<file path="src/rtl/cla_pipe_adder.sv">
// Pipelined carry-lookahead adder/subtractor with accumulator and valid/ready flow control.
// Define APPROX_LOA_EN to replace the low APPROX_BITS sum bits with a lower-part OR adder.
module cla_pipe_adder #(
  parameter int unsigned WIDTH       = 11,
  parameter int unsigned GROUP       = 4,
  parameter int unsigned STAGES      = 2,
  parameter int unsigned APPROX_BITS = 4
) (
  input  logic             clk,
  input  logic             rst_n,
  input  logic             in_valid,
  output logic             in_ready,
  input  logic [WIDTH-1:0] a,
  input  logic [WIDTH-1:0] b,
  input  logic             cin,
  input  logic [1:0]       mode,
  output logic             out_valid,
  input  logic             out_ready,
  output logic [WIDTH-1:0] sum,
  output logic             cout,
  output logic             ovf
);

  typedef enum logic [1:0] {
    MODE_ADD = 2'b00,
    MODE_SUB = 2'b01,
    MODE_ACC = 2'b10,
    MODE_CLR = 2'b11
  } mode_t;

  localparam int unsigned NG = (WIDTH + GROUP - 1) / GROUP;
`ifdef APPROX_LOA_EN
  localparam int unsigned AB = APPROX_BITS;
`else
  localparam int unsigned AB = APPROX_BITS * 0;
`endif
  localparam logic [WIDTH-1:0] LMASK = {WIDTH{1'b1}} >> (WIDTH - AB);

  // Index 0 is the issue register; index s holds the result of lookahead stage s.
  logic [WIDTH-1:0] a_q [0:STAGES];
  logic [WIDTH-1:0] b_q [0:STAGES];
  logic [WIDTH-1:0] p_q [0:STAGES];
  logic [WIDTH-1:0] g_q [0:STAGES];
  logic [WIDTH-1:0] s_q [0:STAGES];
  logic             c_q [0:STAGES];
  logic             o_q [0:STAGES];
  logic             v_q [0:STAGES];
  mode_t            m_q [0:STAGES];

  logic [WIDTH-1:0] s_d [1:STAGES];
  logic             c_d [1:STAGES];
  logic             o_d [1:STAGES];

  logic [WIDTH-1:0] acc;
  logic [WIDTH-1:0] ia, ib, ip, ig;
  logic             ic;
  mode_t            im;
  logic             advance, acc_busy, accept, done;

  logic [WIDTH-1:0] s_t;
  logic             c_t, cb_t, gg_t, gp_t;

  assign advance   = !(v_q[STAGES] && !out_ready);
  assign in_ready  = rst_n && advance && !acc_busy;
  assign accept    = in_valid && in_ready;
  assign done      = v_q[STAGES] && out_ready;
  assign out_valid = v_q[STAGES];
  assign sum       = s_q[STAGES];
  assign cout      = c_q[STAGES];
  assign ovf       = o_q[STAGES];

  always_comb begin
    acc_busy = 1'b0;
    for (int unsigned st = 0; st <= STAGES; st++) begin
      if (v_q[st] && (m_q[st] == MODE_ACC || m_q[st] == MODE_CLR)) acc_busy = 1'b1;
    end
  end

  // Operand selection and per-bit propagate/generate at issue.
  always_comb begin
    im = mode_t'(mode);
    ia = '0;
    ib = '0;
    ic = 1'b0;
    case (im)
      MODE_ADD: begin ia = a;   ib = b;  ic = cin;  end
      MODE_SUB: begin ia = a;   ib = ~b; ic = 1'b1; end
      MODE_ACC: begin ia = acc; ib = a;  ic = 1'b0; end
      default:  begin ia = '0;  ib = '0; ic = 1'b0; end
    endcase
    if (AB != 0) ic = 1'b0;
    ip = ia ^ ib;
    ig = ia & ib;
    // Approximated bits feed no carry except the top one, which generates into bit AB.
    for (int unsigned i = 0; i < AB; i++) begin
      ip[i] = 1'b0;
      if (i + 1 < AB) ig[i] = 1'b0;
    end
  end

  // Each stage resolves its share of groups from the carry registered by the previous stage.
  always_comb begin
    s_t  = '0;
    c_t  = 1'b0;
    cb_t = 1'b0;
    gg_t = 1'b0;
    gp_t = 1'b0;
    for (int unsigned st = 1; st <= STAGES; st++) begin
      s_t = s_q[st-1];
      c_t = c_q[st-1];
      for (int unsigned k = (st - 1) * NG / STAGES; k < st * NG / STAGES; k++) begin
        cb_t = c_t;
        gg_t = 1'b0;
        gp_t = 1'b1;
        for (int unsigned j = 0; j < GROUP; j++) begin
          if (k * GROUP + j < WIDTH) begin
            s_t[k*GROUP+j] = p_q[st-1][k*GROUP+j] ^ cb_t;
            cb_t = g_q[st-1][k*GROUP+j] | (p_q[st-1][k*GROUP+j] & cb_t);
            gg_t = g_q[st-1][k*GROUP+j] | (p_q[st-1][k*GROUP+j] & gg_t);
            gp_t = gp_t & p_q[st-1][k*GROUP+j];
          end
        end
        c_t = gg_t | (gp_t & c_t);
      end
      s_t = (s_t & ~LMASK) | ((a_q[st-1] | b_q[st-1]) & LMASK);
      s_d[st] = s_t;
      c_d[st] = c_t;
      o_d[st] = (a_q[st-1][WIDTH-1] == b_q[st-1][WIDTH-1]) &&
                (s_t[WIDTH-1] != a_q[st-1][WIDTH-1]);
    end
  end

  always_ff @(posedge clk) begin
    if (!rst_n) begin
      for (int unsigned st = 0; st <= STAGES; st++) begin
        a_q[st] <= '0;
        b_q[st] <= '0;
        p_q[st] <= '0;
        g_q[st] <= '0;
        s_q[st] <= '0;
        c_q[st] <= 1'b0;
        o_q[st] <= 1'b0;
        v_q[st] <= 1'b0;
        m_q[st] <= MODE_ADD;
      end
      acc <= '0;
    end else begin
      if (advance) begin
        v_q[0] <= accept;
        a_q[0] <= ia;
        b_q[0] <= ib;
        p_q[0] <= ip;
        g_q[0] <= ig;
        s_q[0] <= '0;
        c_q[0] <= ic;
        o_q[0] <= 1'b0;
        m_q[0] <= im;
        for (int unsigned st = 1; st <= STAGES; st++) begin
          v_q[st] <= v_q[st-1];
          a_q[st] <= a_q[st-1];
          b_q[st] <= b_q[st-1];
          p_q[st] <= p_q[st-1];
          g_q[st] <= g_q[st-1];
          m_q[st] <= m_q[st-1];
          s_q[st] <= s_d[st];
          c_q[st] <= c_d[st];
          o_q[st] <= o_d[st];
        end
      end
      if (done) begin
        if (m_q[STAGES] == MODE_ACC) acc <= s_q[STAGES];
        else if (m_q[STAGES] == MODE_CLR) acc <= '0;
      end
    end
  end

endmodule

</file>
<file path="config.mk">
export PLATFORM = asap7
export DESIGN_NAME = cla_pipe_adder
export DESIGN_NICKNAME = d
export VERILOG_FILES = /design/src/rtl/cla_pipe_adder.sv
export SDC_FILE = /design/constraint.sdc
export NUM_CORES = 1
export LEC_CHECK = 0
export BUFFER_PORTS_ARGS = -buffer_cell BUFx2_ASAP7_75t_R
export CORE_MARGIN = 3
export CORE_UTILIZATION = 50
export CORNER = TC
export DETAILED_ROUTE_END_ITERATION = 10
export PLACE_DENSITY = 0.76
export REMOVE_ABC_BUFFERS = 1
export SETUP_SLACK_MARGIN = 2.0
export SYNTH_ARGS = -nofsm -noshare
export SYNTH_HDL_FRONTEND = slang
export SYNTH_SLANG_ARGS = --single-unit
</file>
<file path="constraint.sdc">
# times in ps, capacitances in fF
create_clock -name clk -period 490 [get_ports clk]
set_clock_uncertainty 20 [all_clocks]
set_input_delay 98 -clock clk [delete_from_list [all_inputs] [get_ports clk]]
set_output_delay 98 -clock clk [all_outputs]
set_load 5 [all_outputs]
</file>
==> results of run 1 <==
## logic make-up (layout without fill, tap and decap cells)
family / Yosys count / after routing
AO/OA/AOI/OAI: 128 / 128
XOR/XNOR: 42 / 42
buffers and inverters: 62 / 102
flip-flops: 79 / 79
AND/OR/NAND/NOR: 53 / 53
## synth_stat cells
master,count
DFFHQNx1_ASAP7_75t_R,79
OAI22x1_ASAP7_75t_R,54
INVx1_ASAP7_75t_R,37
OA21x2_ASAP7_75t_R,31
XNOR2x2_ASAP7_75t_R,26
BUFx2_ASAP7_75t_R,25
XOR2x2_ASAP7_75t_R,16
NOR2x1_ASAP7_75t_R,14
OR3x1_ASAP7_75t_R,14
NAND2x1_ASAP7_75t_R,13
AO32x1_ASAP7_75t_R,12
AO22x1_ASAP7_75t_R,10
OA22x2_ASAP7_75t_R,10
AND2x2_ASAP7_75t_R,4
AO21x1_ASAP7_75t_R,4
AND3x1_ASAP7_75t_R,3
AND4x1_ASAP7_75t_R,2
OAI21x1_ASAP7_75t_R,2
AND5x1_ASAP7_75t_R,1
AO22x2_ASAP7_75t_R,1
AOI21x1_ASAP7_75t_R,1
OA211x2_ASAP7_75t_R,1
OA221x2_ASAP7_75t_R,1
OA222x2_ASAP7_75t_R,1
OR4x1_ASAP7_75t_R,1
OR5x1_ASAP7_75t_R,1
## layout make-up
cell class	instances	area, sq um	share of cell area
Clock buffer	15	1.49	0.0247
Sequential cell	79	23.0	0.382
Inverter	37	1.62	0.0269
Tap cell	74	2.16	0.0358
Clock inverter	1	0.0729	0.00121
Multi-Input combinational cell	223	28.1	0.466
Timing Repair Buffer	49	3.83	0.0636
## layout by cell type (no fill, tap or decap)
cell type / instances
BUFx3_ASAP7_75t_R: 3
INVx1_ASAP7_75t_R: 37
BUFx2_ASAP7_75t_R: 53
OR4x1_ASAP7_75t_R: 1
AO22x1_ASAP7_75t_R: 10
OA211x2_ASAP7_75t_R: 1
AOI21x1_ASAP7_75t_R: 1
OR3x1_ASAP7_75t_R: 14
AND2x2_ASAP7_75t_R: 4
AND5x1_ASAP7_75t_R: 1
OAI22x1_ASAP7_75t_R: 54
BUFx4f_ASAP7_75t_R: 3
XNOR2x2_ASAP7_75t_R: 26
XOR2x2_ASAP7_75t_R: 16
BUFx6f_ASAP7_75t_R: 3
NOR2x1_ASAP7_75t_R: 14
INVx3_ASAP7_75t_R: 1
BUFx10_ASAP7_75t_R: 2
AO21x1_ASAP7_75t_R: 3
AO22x2_ASAP7_75t_R: 1
DFFHQNx1_ASAP7_75t_R: 79
OA21x2_ASAP7_75t_R: 31
AO32x1_ASAP7_75t_R: 12
OR5x1_ASAP7_75t_R: 1
AO21x2_ASAP7_75t_R: 1
NAND2x1_ASAP7_75t_R: 13
AND4x1_ASAP7_75t_R: 2
OA221x2_ASAP7_75t_R: 1
AND3x1_ASAP7_75t_R: 3
OA222x2_ASAP7_75t_R: 1
OAI21x1_ASAP7_75t_R: 2
OA22x2_ASAP7_75t_R: 10
## state kept, by name (all words and copies together), names as in the netlist
name / cells
s_q: 15
v_q: 3
g_q: 18
b_q: 2
o_q: 1
acc: 11
a_q: 2
m_q: 6
c_q: 3
p_q: 18
## path summary, 6_finish.rpt
path | to | slack, ps | cells after the start
min | g_q[0][15]$_SDFFCE_PN0P_ | 27 | 1
min reg2reg | g_q[0][15]$_SDFFCE_PN0P_ | 27 | 1
max reg2reg | o_q[2]$_SDFFCE_PN0P_ | 205 | 5
max | in_ready | 109 | 3
## per-layer routing
layer  global-route usage  share of wire  vias up
M1                      -              -     1365
M2                  0.101           0.37     1908
M3                 0.0915           0.47      160
M4                 0.0263           0.10       32
M5                 0.0227          0.061        0
M6                      0              0        0
M7                      0              0        -
## report_power, final
part	switching, mW	internal [mW]	total [mW]
logic	0.0295	0.0307	0.0602
clock network	0.0651	0.0492	0.114
registers	0.00843	0.200	0.209
## critical path, stage by stage (launching register included)
cell,delay (ps)
DFFHQNx1_ASAP7_75t_R,71
OA21x2_ASAP7_75t_R,60
AND2x2_ASAP7_75t_R,38
BUFx2_ASAP7_75t_R,27
==> results.ini, run 1 <==
[cts]
cts_made_buffers = 9
tritoncts = built
path_clk_slew_ps = 38
clock_path_buffers = 2
clock_latency_reported_for_the_late_side_of_the_worst_skew_pair_ps = 68
clock_tree.root_cell = BUFx2_ASAP7_75t_R
hold_buffers = 0
ctsResizeCount = 0
cts.sink_count = 79
post-cts-setup-buffers = 0
htree_num_levels = 3

[sta]
setup_total_negative_slack_ps = 0
timing.final.max_slew_violations = 0
final_hold_viol_count = 0
timing.slew.headroom = 0.517
timing.hold.ws_ps = 27.2
setup_viol = 0
fin_ws_ps = 109
final_clock_period_utilization_by_the_worst_path = 0.778
final.min_clock_period_ps = 381
unrepaired_setup_endpoints_after_global_routing = no
actual_transition_at_the_worst_max_transition_pin_ps = 155
timing.fmax_mhz = 2620

[outcome]
outcome = finished, final reports clean

[drt]
wl_um = 1090
drt_iter0_markers = 51
routed_wire_length_per_instance_um = 2.27
via_count = 3465
remaining_drc_errors = 0
route.layer.m2.wl_um = 404
m4_length_um = 110
via_per_inst = 7.25
detailroute.wirelength.m3_um = 505
final_antenna_net_count = 0
first_pass_iters = 3

[die]
chipWidth_um = 16.4
io-pin-count = 44
die_ht_um = 16.4
placeableCoreArea_sq_um = 104
fp-row-count = 37
initial_core_util = 0.526
die-area_sq_um = 270

[setup_path]
criticalPathCategory = reg2out
worst_ep_required_time_ps = 372
cp_data_arrival_time_ps = 263
crit_path_start_kind = flip-flop
critical_path.max_fanout = 27
first_element_of_the_critical_path = v_q[0][2]$_SDFFCE_PN0P_
crit-reg2reg-launch = p_q[0][17]$_SDFFCE_PN0P_
sort_of_element_at_the_end_of_the_critical_path = output port

[placed_design]
dp_hpwl_um = 774
place_worst_setup_slack_ps = 108
gp_routability_congestion = 0.567
dp_cells = 462
buffer_ports.inserted = 43
detailed_place.area_sq_um = 58.7

[final_layout]
final_non_filler_cell_area_sq_um = 60.3
n_fill_cell = 531
final_util = 0.582
drive_above_1_share = 0.389
final_cell_count_no_fill = 478
net_count_of_the_finished_layout = 428
layout_area_growth_over_synthesis_pct = 10.5
insertedDiodeCount = 0

[pwr]
fin_total_pwr_mw = 0.383
vdd.ir_drop.worst_uv = 3130
static-leakage-power_nw = 49.2
power_density_mw_per_mm2 = 6360

[hold_path]
holdCritStartpoint = g_q[0][4]$_SDFFCE_PN0P_
hold_path.class = reg2reg

[global_route]
grt_first_pass_wirelength_um = 1660
groute.usage.overall = 0.0491
grt_pass1_vias = 3224
globalRoute.totalOverflow = 0
grt_start_max_net_pins = 35

[synth]
area_share_of_the_largest_cell_type_after_synthesis = 0.422
synth_xor_xnor_area_share = 0.124
synth.area.top_cells = DFFHQNx1_ASAP7_75t_R, OAI22x1_ASAP7_75t_R, XNOR2x2_ASAP7_75t_R, OA21x2_ASAP7_75t_R, XOR2x2_ASAP7_75t_R
netlist_instances = 364
ys_types = 26
post_synth_and_or_nand_nor_area_fraction = 0.0869
synth_comb_area_leader = compound AO/OA/AOI/OAI gates
synth_adder_area_share = 0
synth-seq-cells = 79
synth.yosys.warnings = 1
yosysTopAreaCell = DFFHQNx1_ASAP7_75t_R
synthesis.area_sq_um = 54.5
synth_area_per_cell_sq_um = 0.150
ys_seq_area_frac = 0.422
synth_compound_area_frac = 0.304

[flow_run]
drv.max_cap_violation_count = 0

Note: power is estimated with default switching activity, not from simulation.
==> run 2: changes to the inputs <==
- ABC_AREA: not set -> 1
- PLACE_DENSITY: 0.76 -> 0.79
- clock period: 490 -> 330 ps (I/O delays scaled with it)
==> run 2 against run 1 <==
Synthesized cell count grew 7.7%. Final area shrank 1.4%. Non-clock buffer count grew 9.
==> results.ini, run 2 <==
[outcome]
outcome = finished, final reports clean

[drt]
drt_iter0_markers = 53  ; +3.9%
first_pass_iters = 4  ; +1
detailroute.wirelength.m3_um = 443  ; -12%
final_antenna_net_count = 0  ; unchanged
route.layer.m2.wl_um = 352  ; -13%
wl_um = 970  ; -11%
via_per_inst = 6.58  ; -9.2%
via_count = 3403  ; -1.8%
m4_length_um = 108  ; -1.8%
routed_wire_length_per_instance_um = 1.88  ; -17%
remaining_drc_errors = 0  ; unchanged

[pwr]
share_seq_of_total_power = 0.511  ; -0.034
cellInternalPower_mw = 0.450  ; +60%
power.clock.fraction = 0.354  ; +0.056
static-leakage-power_nw = 50.1  ; +1.9%
fin_total_pwr_mw = 0.602  ; +57%
vdd.ir_drop.worst_uv = 3850  ; +23%
pwr-share-comb = 0.135  ; -0.022
power_density_mw_per_mm2 = 10100  ; +59%
power_switching_share = 0.253  ; -0.0160
switching_power_mw = 0.152  ; +48%

[cts]
tritoncts = built
cts.sink_count = 79  ; unchanged
htree_num_levels = 3  ; unchanged
clock_latency_reported_for_the_late_side_of_the_worst_skew_pair_ps = 68  ; about the same
cts_made_buffers = 9  ; unchanged
path_clk_slew_ps = 39  ; about the same
clock_path_buffers = 2  ; unchanged
clock_tree.root_cell = BUFx2_ASAP7_75t_R

[synth]
post_synth_and_or_nand_nor_area_fraction = 0.0853  ; -0.00162
ys_dominant_reg_cell = DFFHQNx1_ASAP7_75t_R
synth_xor_xnor_area_share = 0.0428  ; -0.0808
yosysTopAreaCell = DFFHQNx1_ASAP7_75t_R
synth_adder_area_share = 0  ; unchanged
synth.yosys.warnings = 1  ; unchanged
area_share_of_the_largest_cell_type_after_synthesis = 0.439  ; +0.0164
synth_compound_area_frac = 0.324  ; +0.0202
ys_async_sr_fraction = 0  ; unchanged
ys_types = 28  ; +7.7%
synthMostInstantiatedCell = INVx1_ASAP7_75t_R
synth_comb_area_leader = compound AO/OA/AOI/OAI gates
synth.area.top_cells = DFFHQNx1_ASAP7_75t_R, OAI22x1_ASAP7_75t_R, INVx1_ASAP7_75t_R, AO22x1_ASAP7_75t_R, XOR2x2_ASAP7_75t_R
netlist_instances = 392  ; +7.7%
synth-seq-cells = 79  ; unchanged
synth_commonest_cells = INVx1_ASAP7_75t_R, DFFHQNx1_ASAP7_75t_R, OAI22x1_ASAP7_75t_R, AO22x1_ASAP7_75t_R, AO21x1_ASAP7_75t_R
synth_area_per_cell_sq_um = 0.134  ; -11%
synthesis.area_sq_um = 52.5  ; -3.7%
ys_seq_area_frac = 0.439  ; +0.0164

[flow_run]
drv.max_cap_violation_count = 0  ; unchanged

[die]
die-area_sq_um = 264  ; -2.4%
chipWidth_um = 16.2  ; -1.2%
die_ht_um = 16.2  ; -1.2%
initial_core_util = 0.515  ; -0.0117
placeableCoreArea_sq_um = 102  ; -1.6%
io-pin-count = 44  ; unchanged
fp-row-count = 37  ; unchanged

[final_layout]
layout_area_growth_over_synthesis_pct = 13.3
final_util = 0.583  ; +0.00109
final_cell_count_no_fill = 517  ; +8.2%
drive_above_1_share = 0.330  ; -0.0590
leading_cell_type_in_the_layout_fill_and_taps_excluded = INVx1_ASAP7_75t_R
net_count_of_the_finished_layout = 467  ; +9.1%
insertedDiodeCount = 0  ; unchanged
layout.cells.most_common_list = INVx1_ASAP7_75t_R, DFFHQNx1_ASAP7_75t_R, BUFx2_ASAP7_75t_R
n_fill_cell = 536  ; +0.94%
reg_top3 = g_q (18), p_q (18), s_q (15)

[placed_design]
dp_cells = 498  ; +7.8%
gp_routability_congestion = 0.535  ; -5.5%
dp_hpwl_um = 737  ; -4.8%
buffer_ports.inserted = 43  ; unchanged

[sta]
timing.slew.headroom = 0.639  ; +0.122
final_clock_period_utilization_by_the_worst_path = 0.983
actual_transition_at_the_worst_max_transition_pin_ps = 116  ; -39.0 ps
timing.fmax_mhz = 3080
final.min_clock_period_ps = 324
setup_viol = 0  ; unchanged
setup_total_negative_slack_ps = 0  ; unchanged
final_hold_viol_count = 0  ; unchanged
unrepaired_setup_endpoints_after_global_routing = yes
timing.final.max_slew_violations = 0  ; unchanged

[hold_path]
worstHoldPathCells = 4  ; +3
hold_path.class = in2reg

[setup_path]
first_element_of_the_critical_path = v_q[0][2]$_SDFFCE_PN0P_
worst_ep_required_time_ps = 244  ; -128 ps
rr_worst_depth = 8  ; +3
sort_of_element_at_the_end_of_the_critical_path = output port
worst-r2r-setup-slack_ps = 47  ; -158 ps
critical_path.max_fanout = 2  ; -93%
critPathCapture = in_ready
crit-reg2reg-launch = p_q[0][15]$_SDFFCE_PN0P_
cp_data_arrival_time_ps = 238  ; -25 ps
crit_path_start_kind = flip-flop
r2r-end = o_q[2]$_SDFFCE_PN0P_
criticalPathCategory = reg2out

[global_route]
groute.usage.overall = 0.0448  ; -0.00431
grt_first_pass_wirelength_um = 1520  ; -8.8%
globalRoute.totalOverflow = 0  ; unchanged
grt_pass1_vias = 3212  ; -0.37%
grt_start_max_net_pins = 40  ; +14%

run 2: cell families after synthesis:
| kind of cell | after synthesis |
|---|---|
| compound gates | 140 |
| xor+xnor | 14 |
| buf+inv | 111 |
| flops | 79 |
| simple gates | 48 |
run 2: per-stage QoR:
stage / instance area, sq um / hold slack (ps) / setup WS [ps]
floorplan: 50.7 / 30.0 / -145
global placement: 57.0 / 31.0 / 48.3
detailed placement: 57.0 / 31.6 / 43.5
CTS: 59.4 / 13.2 / 3.50
global route: 59.4 / 9.79 / -4.03
finish: 59.4 / 14.2 / 5.74
run 2: cell type report:
type	instances	area (sq um)	share of cell area
flip-flops and latches	79	23.0	0.388
well taps	74	2.16	0.0363
clock buffers	14	1.97	0.0331
clock inverters	2	0.146	0.00245
inverters	88	3.91	0.0657
repair buffers	58	4.49	0.0755
multi-input cells	202	23.7	0.399
run 2: worst min path at each step:
stage                                        start                  endpoint  slack (ps)
after floorplan           g_q[0][18]$_SDFFCE_PN0P_  g_q[0][18]$_SDFFCE_PN0P_          30
after global placement    p_q[0][19]$_SDFFCE_PN0P_  p_q[0][19]$_SDFFCE_PN0P_          31
after detailed placement  g_q[0][18]$_SDFFCE_PN0P_  g_q[0][18]$_SDFFCE_PN0P_          32
after CTS                                 in_valid   v_q[0][0]$_SDFFCE_PN0P_          13
after global routing                      in_valid   v_q[0][0]$_SDFFCE_PN0P_          10
final                                          cin   c_q[0][0]$_SDFFCE_PN0P_          14
run 2: critical path: stages, from the launching register on:
cell and delay (ps):
DFFHQNx1_ASAP7_75t_R 61, INVx2_ASAP7_75t_R 10, AO21x1_ASAP7_75t_R 26, INVx2_ASAP7_75t_R 11, OA21x2_ASAP7_75t_R 23, AND2x2_ASAP7_75t_R 21
BUFx6f_ASAP7_75t_R 18
run 2: power groups by stage:
stage	combinational (mW)	clock [mW]	sequential, mW
final	0.0811	0.213	0.307
after detailed placement	0.0805	0	0.320
after CTS	0.0817	0.214	0.307
after global placement	0.0791	0	0.320
after global routing	0.0854	0.224	0.308
after floorplan	0.0609	0	0.319
run 2: routing by layer:
layer	part of all wire	track usage	up-vias
M1	-	-	1408
M2	0.36	0.0910	1812
M3	0.46	0.0827	144
M4	0.11	0.0248	39
M5	0.067	0.0215	0
M6	0	0	0
M7	0	0	-
run 2: what timing repair did:
item	in CTS	in global routing
setup endpoints to repair	1	1
pin swaps	1	0
hold buffers	2	0
gates resized for setup	3	0
setup buffers	1	0
endpoints found under the hold margin	2	0
==> run 3: changes to the inputs <==
- ABC_AREA: 1 -> not set
==> run 3 against run 2 <==
Maximum frequency up 3.4%. Die area up 2.5%. Critical path depth down 3. Wire length up 13%. First-iteration DRC count up 58%. Global-route usage up 0.41 points. Combinational power up 14%. Sequential power about the same. Critical endpoint unchanged. Largest power group unchanged. Highest routed layer unchanged.
==> results.ini, run 3 (same netlist as run 1, synthesis figures left out) <==
[flow_run]
drv.max_cap_violation_count = 0  ; unchanged

[pwr]
fin_total_pwr_mw = 0.571  ; -5.1%
power_density_mw_per_mm2 = 9330  ; -7.8%
static-leakage-power_nw = 49.9  ; -0.36%
vdd.ir_drop.worst_uv = 3420  ; -11%

[final_layout]
drive_above_1_share = 0.409  ; +0.0795
register_area_sq_um = 23.0  ; unchanged
net_count_of_the_finished_layout = 442  ; -5.4%
final_cell_count_no_fill = 492  ; -4.8%
leading_cell_type_in_the_layout_fill_and_taps_excluded = DFFHQNx1_ASAP7_75t_R
insertedDiodeCount = 0  ; unchanged
layout.cells.most_common_list = DFFHQNx1_ASAP7_75t_R, BUFx2_ASAP7_75t_R, OAI22x1_ASAP7_75t_R
multi_input_area_sq_um = 28.1  ; +18%
reg_top3 = g_q (18), p_q (18), s_q (15)
n_fill_cell = 535  ; -0.19%
layout_area_growth_over_synthesis_pct = 12.3
final_non_filler_cell_area_sq_um = 61.2  ; +3.0%

[cts]
htree_num_levels = 3  ; unchanged
clock_latency_reported_for_the_late_side_of_the_worst_skew_pair_ps = 66  ; about the same
path_clk_slew_ps = 38  ; about the same
cts.sink_count = 79  ; unchanged
clock_path_buffers = 2  ; unchanged
cts_made_buffers = 9  ; unchanged
clock_tree.root_cell = BUFx2_ASAP7_75t_R
tritoncts = built

[die]
chipWidth_um = 16.4  ; +1.2%
die_ht_um = 16.4  ; +1.2%
placeableCoreArea_sq_um = 104  ; +1.6%
fp-row-count = 37  ; unchanged
io-pin-count = 44  ; unchanged
die-area_sq_um = 270  ; +2.5%
initial_core_util = 0.526  ; +0.0117

[drt]
first_pass_iters = 4  ; unchanged
wl_um = 1100  ; +13%
via_per_inst = 7.27  ; +10%
remaining_drc_errors = 0  ; unchanged
final_antenna_net_count = 0  ; unchanged
via_count = 3577  ; +5.1%
drt_iter0_markers = 84  ; +58%
routed_wire_length_per_instance_um = 2.23  ; +19%

[global_route]
grt_start_max_net_pins = 30  ; -25%
grt_pass1_vias = 3279  ; +2.1%
grt_first_pass_wirelength_um = 1690  ; +12%
globalRoute.totalOverflow = 0  ; unchanged
groute.usage.overall = 0.0489  ; +0.00409

[sta]
final_hold_viol_count = 0  ; unchanged
timing.slew.headroom = 0.551  ; -0.0881
final_clock_period_utilization_by_the_worst_path = 0.950  ; -0.0322
setup_viol = 0  ; unchanged
final.min_clock_period_ps = 314  ; -10.6 ps
timing.hold.ws_ps = 5.31  ; -8.84 ps
timing.fmax_mhz = 3190  ; +3.4%
unrepaired_setup_endpoints_after_global_routing = no
timing.final.max_slew_violations = 0  ; unchanged
setup_total_negative_slack_ps = 0  ; unchanged
actual_transition_at_the_worst_max_transition_pin_ps = 144  ; +28.2 ps

[outcome]
outcome = finished, final reports clean

[setup_path]
cp_data_arrival_time_ps = 228  ; -11 ps
slowest_stage = DFFHQNx1_ASAP7_75t_R
crit-reg2reg-launch = p_q[0][16]$_SDFFCE_PN0P_
timing.critical_path.cells = OA222x2, AND2x2, BUFx2
critical_path.max_fanout = 5  ; +3
criticalPathCategory = reg2out
r2r-end = o_q[2]$_SDFFCE_PN0P_
crit_path_start_kind = flip-flop
worst-r2r-setup-slack_ps = 40  ; -7 ps
crit_path_max_incr_delay_ps = 73  ; +12 ps
rr_worst_depth = 5  ; -3
worst_ep_required_time_ps = 244  ; about the same
sort_of_element_at_the_end_of_the_critical_path = output port

[placed_design]
dp_cells = 468  ; -6.0%
detailed_place.area_sq_um = 59.1  ; +3.6%
gp_routability_congestion = 0.555  ; +3.6%
buffer_ports.inserted = 43  ; unchanged
dp_hpwl_um = 797  ; +8.1%

[hold_path]
worstHoldPathCells = 2  ; -2
hold_path.class = in2reg
holdCritStartpoint = a[6]
holdPathEnd = g_q[0][6]$_SDFFCE_PN0P_

run 3: worst max-delay path: cells and delay by family, from the launching register on:
kind	cells	cell delay [ps]
DFF	1	73
AOI/OAI and AO/OA	1	43
buffers and inverters	1	26
and+or+nand+nor	1	20
run 3: worst max path at each step:
stage                            start                      end  slack (ps)
4_1_cts        v_q[0][2]$_SDFFCE_PN0P_                 in_ready          13
3_3_place_gp                 out_ready  v_q[0][0]$_SDFFCE_PN0P_          46
3_5_place_dp                 out_ready  g_q[0][0]$_SDFFCE_PN0P_          43
6_report       v_q[0][2]$_SDFFCE_PN0P_                 in_ready          16
5_1_grt        v_q[0][2]$_SDFFCE_PN0P_                 in_ready           5
2_1_floorplan                    rst_n     o_q[2]$_SDFFCE_PN0P_        -162
run 3: cell type report:
cell class / instances / area share
inverters: 37 / 0.0264
flip-flops and latches: 79 / 0.376
multi-input cells: 223 / 0.458
repair buffers: 63 / 0.0781
clock buffers: 15 / 0.0243
clock inverters: 1 / 0.00119
well taps: 74 / 0.0352
run 3: report_power, final:
part	internal (mW)	leakage, nW	switching [mW]
Combinational	0.0478	30.6	0.0449
Sequential	0.298	17.5	0.0126
Clock	0.0731	1.78	0.0951
Total	0.419	49.9	0.153
run 3: what timing repair did:
| action | 4_1_cts | 5_1_grt |
|---|---|---|
| endpoints found under the hold margin | 1 | 6 |
| setup buffers | 1 | 0 |
| endpoints found under the setup margin | 1 | 0 |
| hold buffers | 1 | 6 |
| resized for setup | 0 | 0 |
run 3: per-stage QoR:
| stage | setup WS, ps | util |
|---|---|---|
| after global routing | 5.24 | 0.591 |
| after global placement | 45.6 | 0.570 |
| after detailed placement | 43.1 | 0.570 |
| after CTS | 13.2 | 0.587 |
| final | 16.4 | 0.591 |
| after floorplan | -162 | - |
run 3: layer usage:
layer	vias up	wire length, um	track usage
M7	-	0	0
M6	0	0	0
M5	0	61	0.0236
M4	37	107	0.0185
M3	169	506	0.0905
M2	1978	422	0.107
M1	1393	-	-
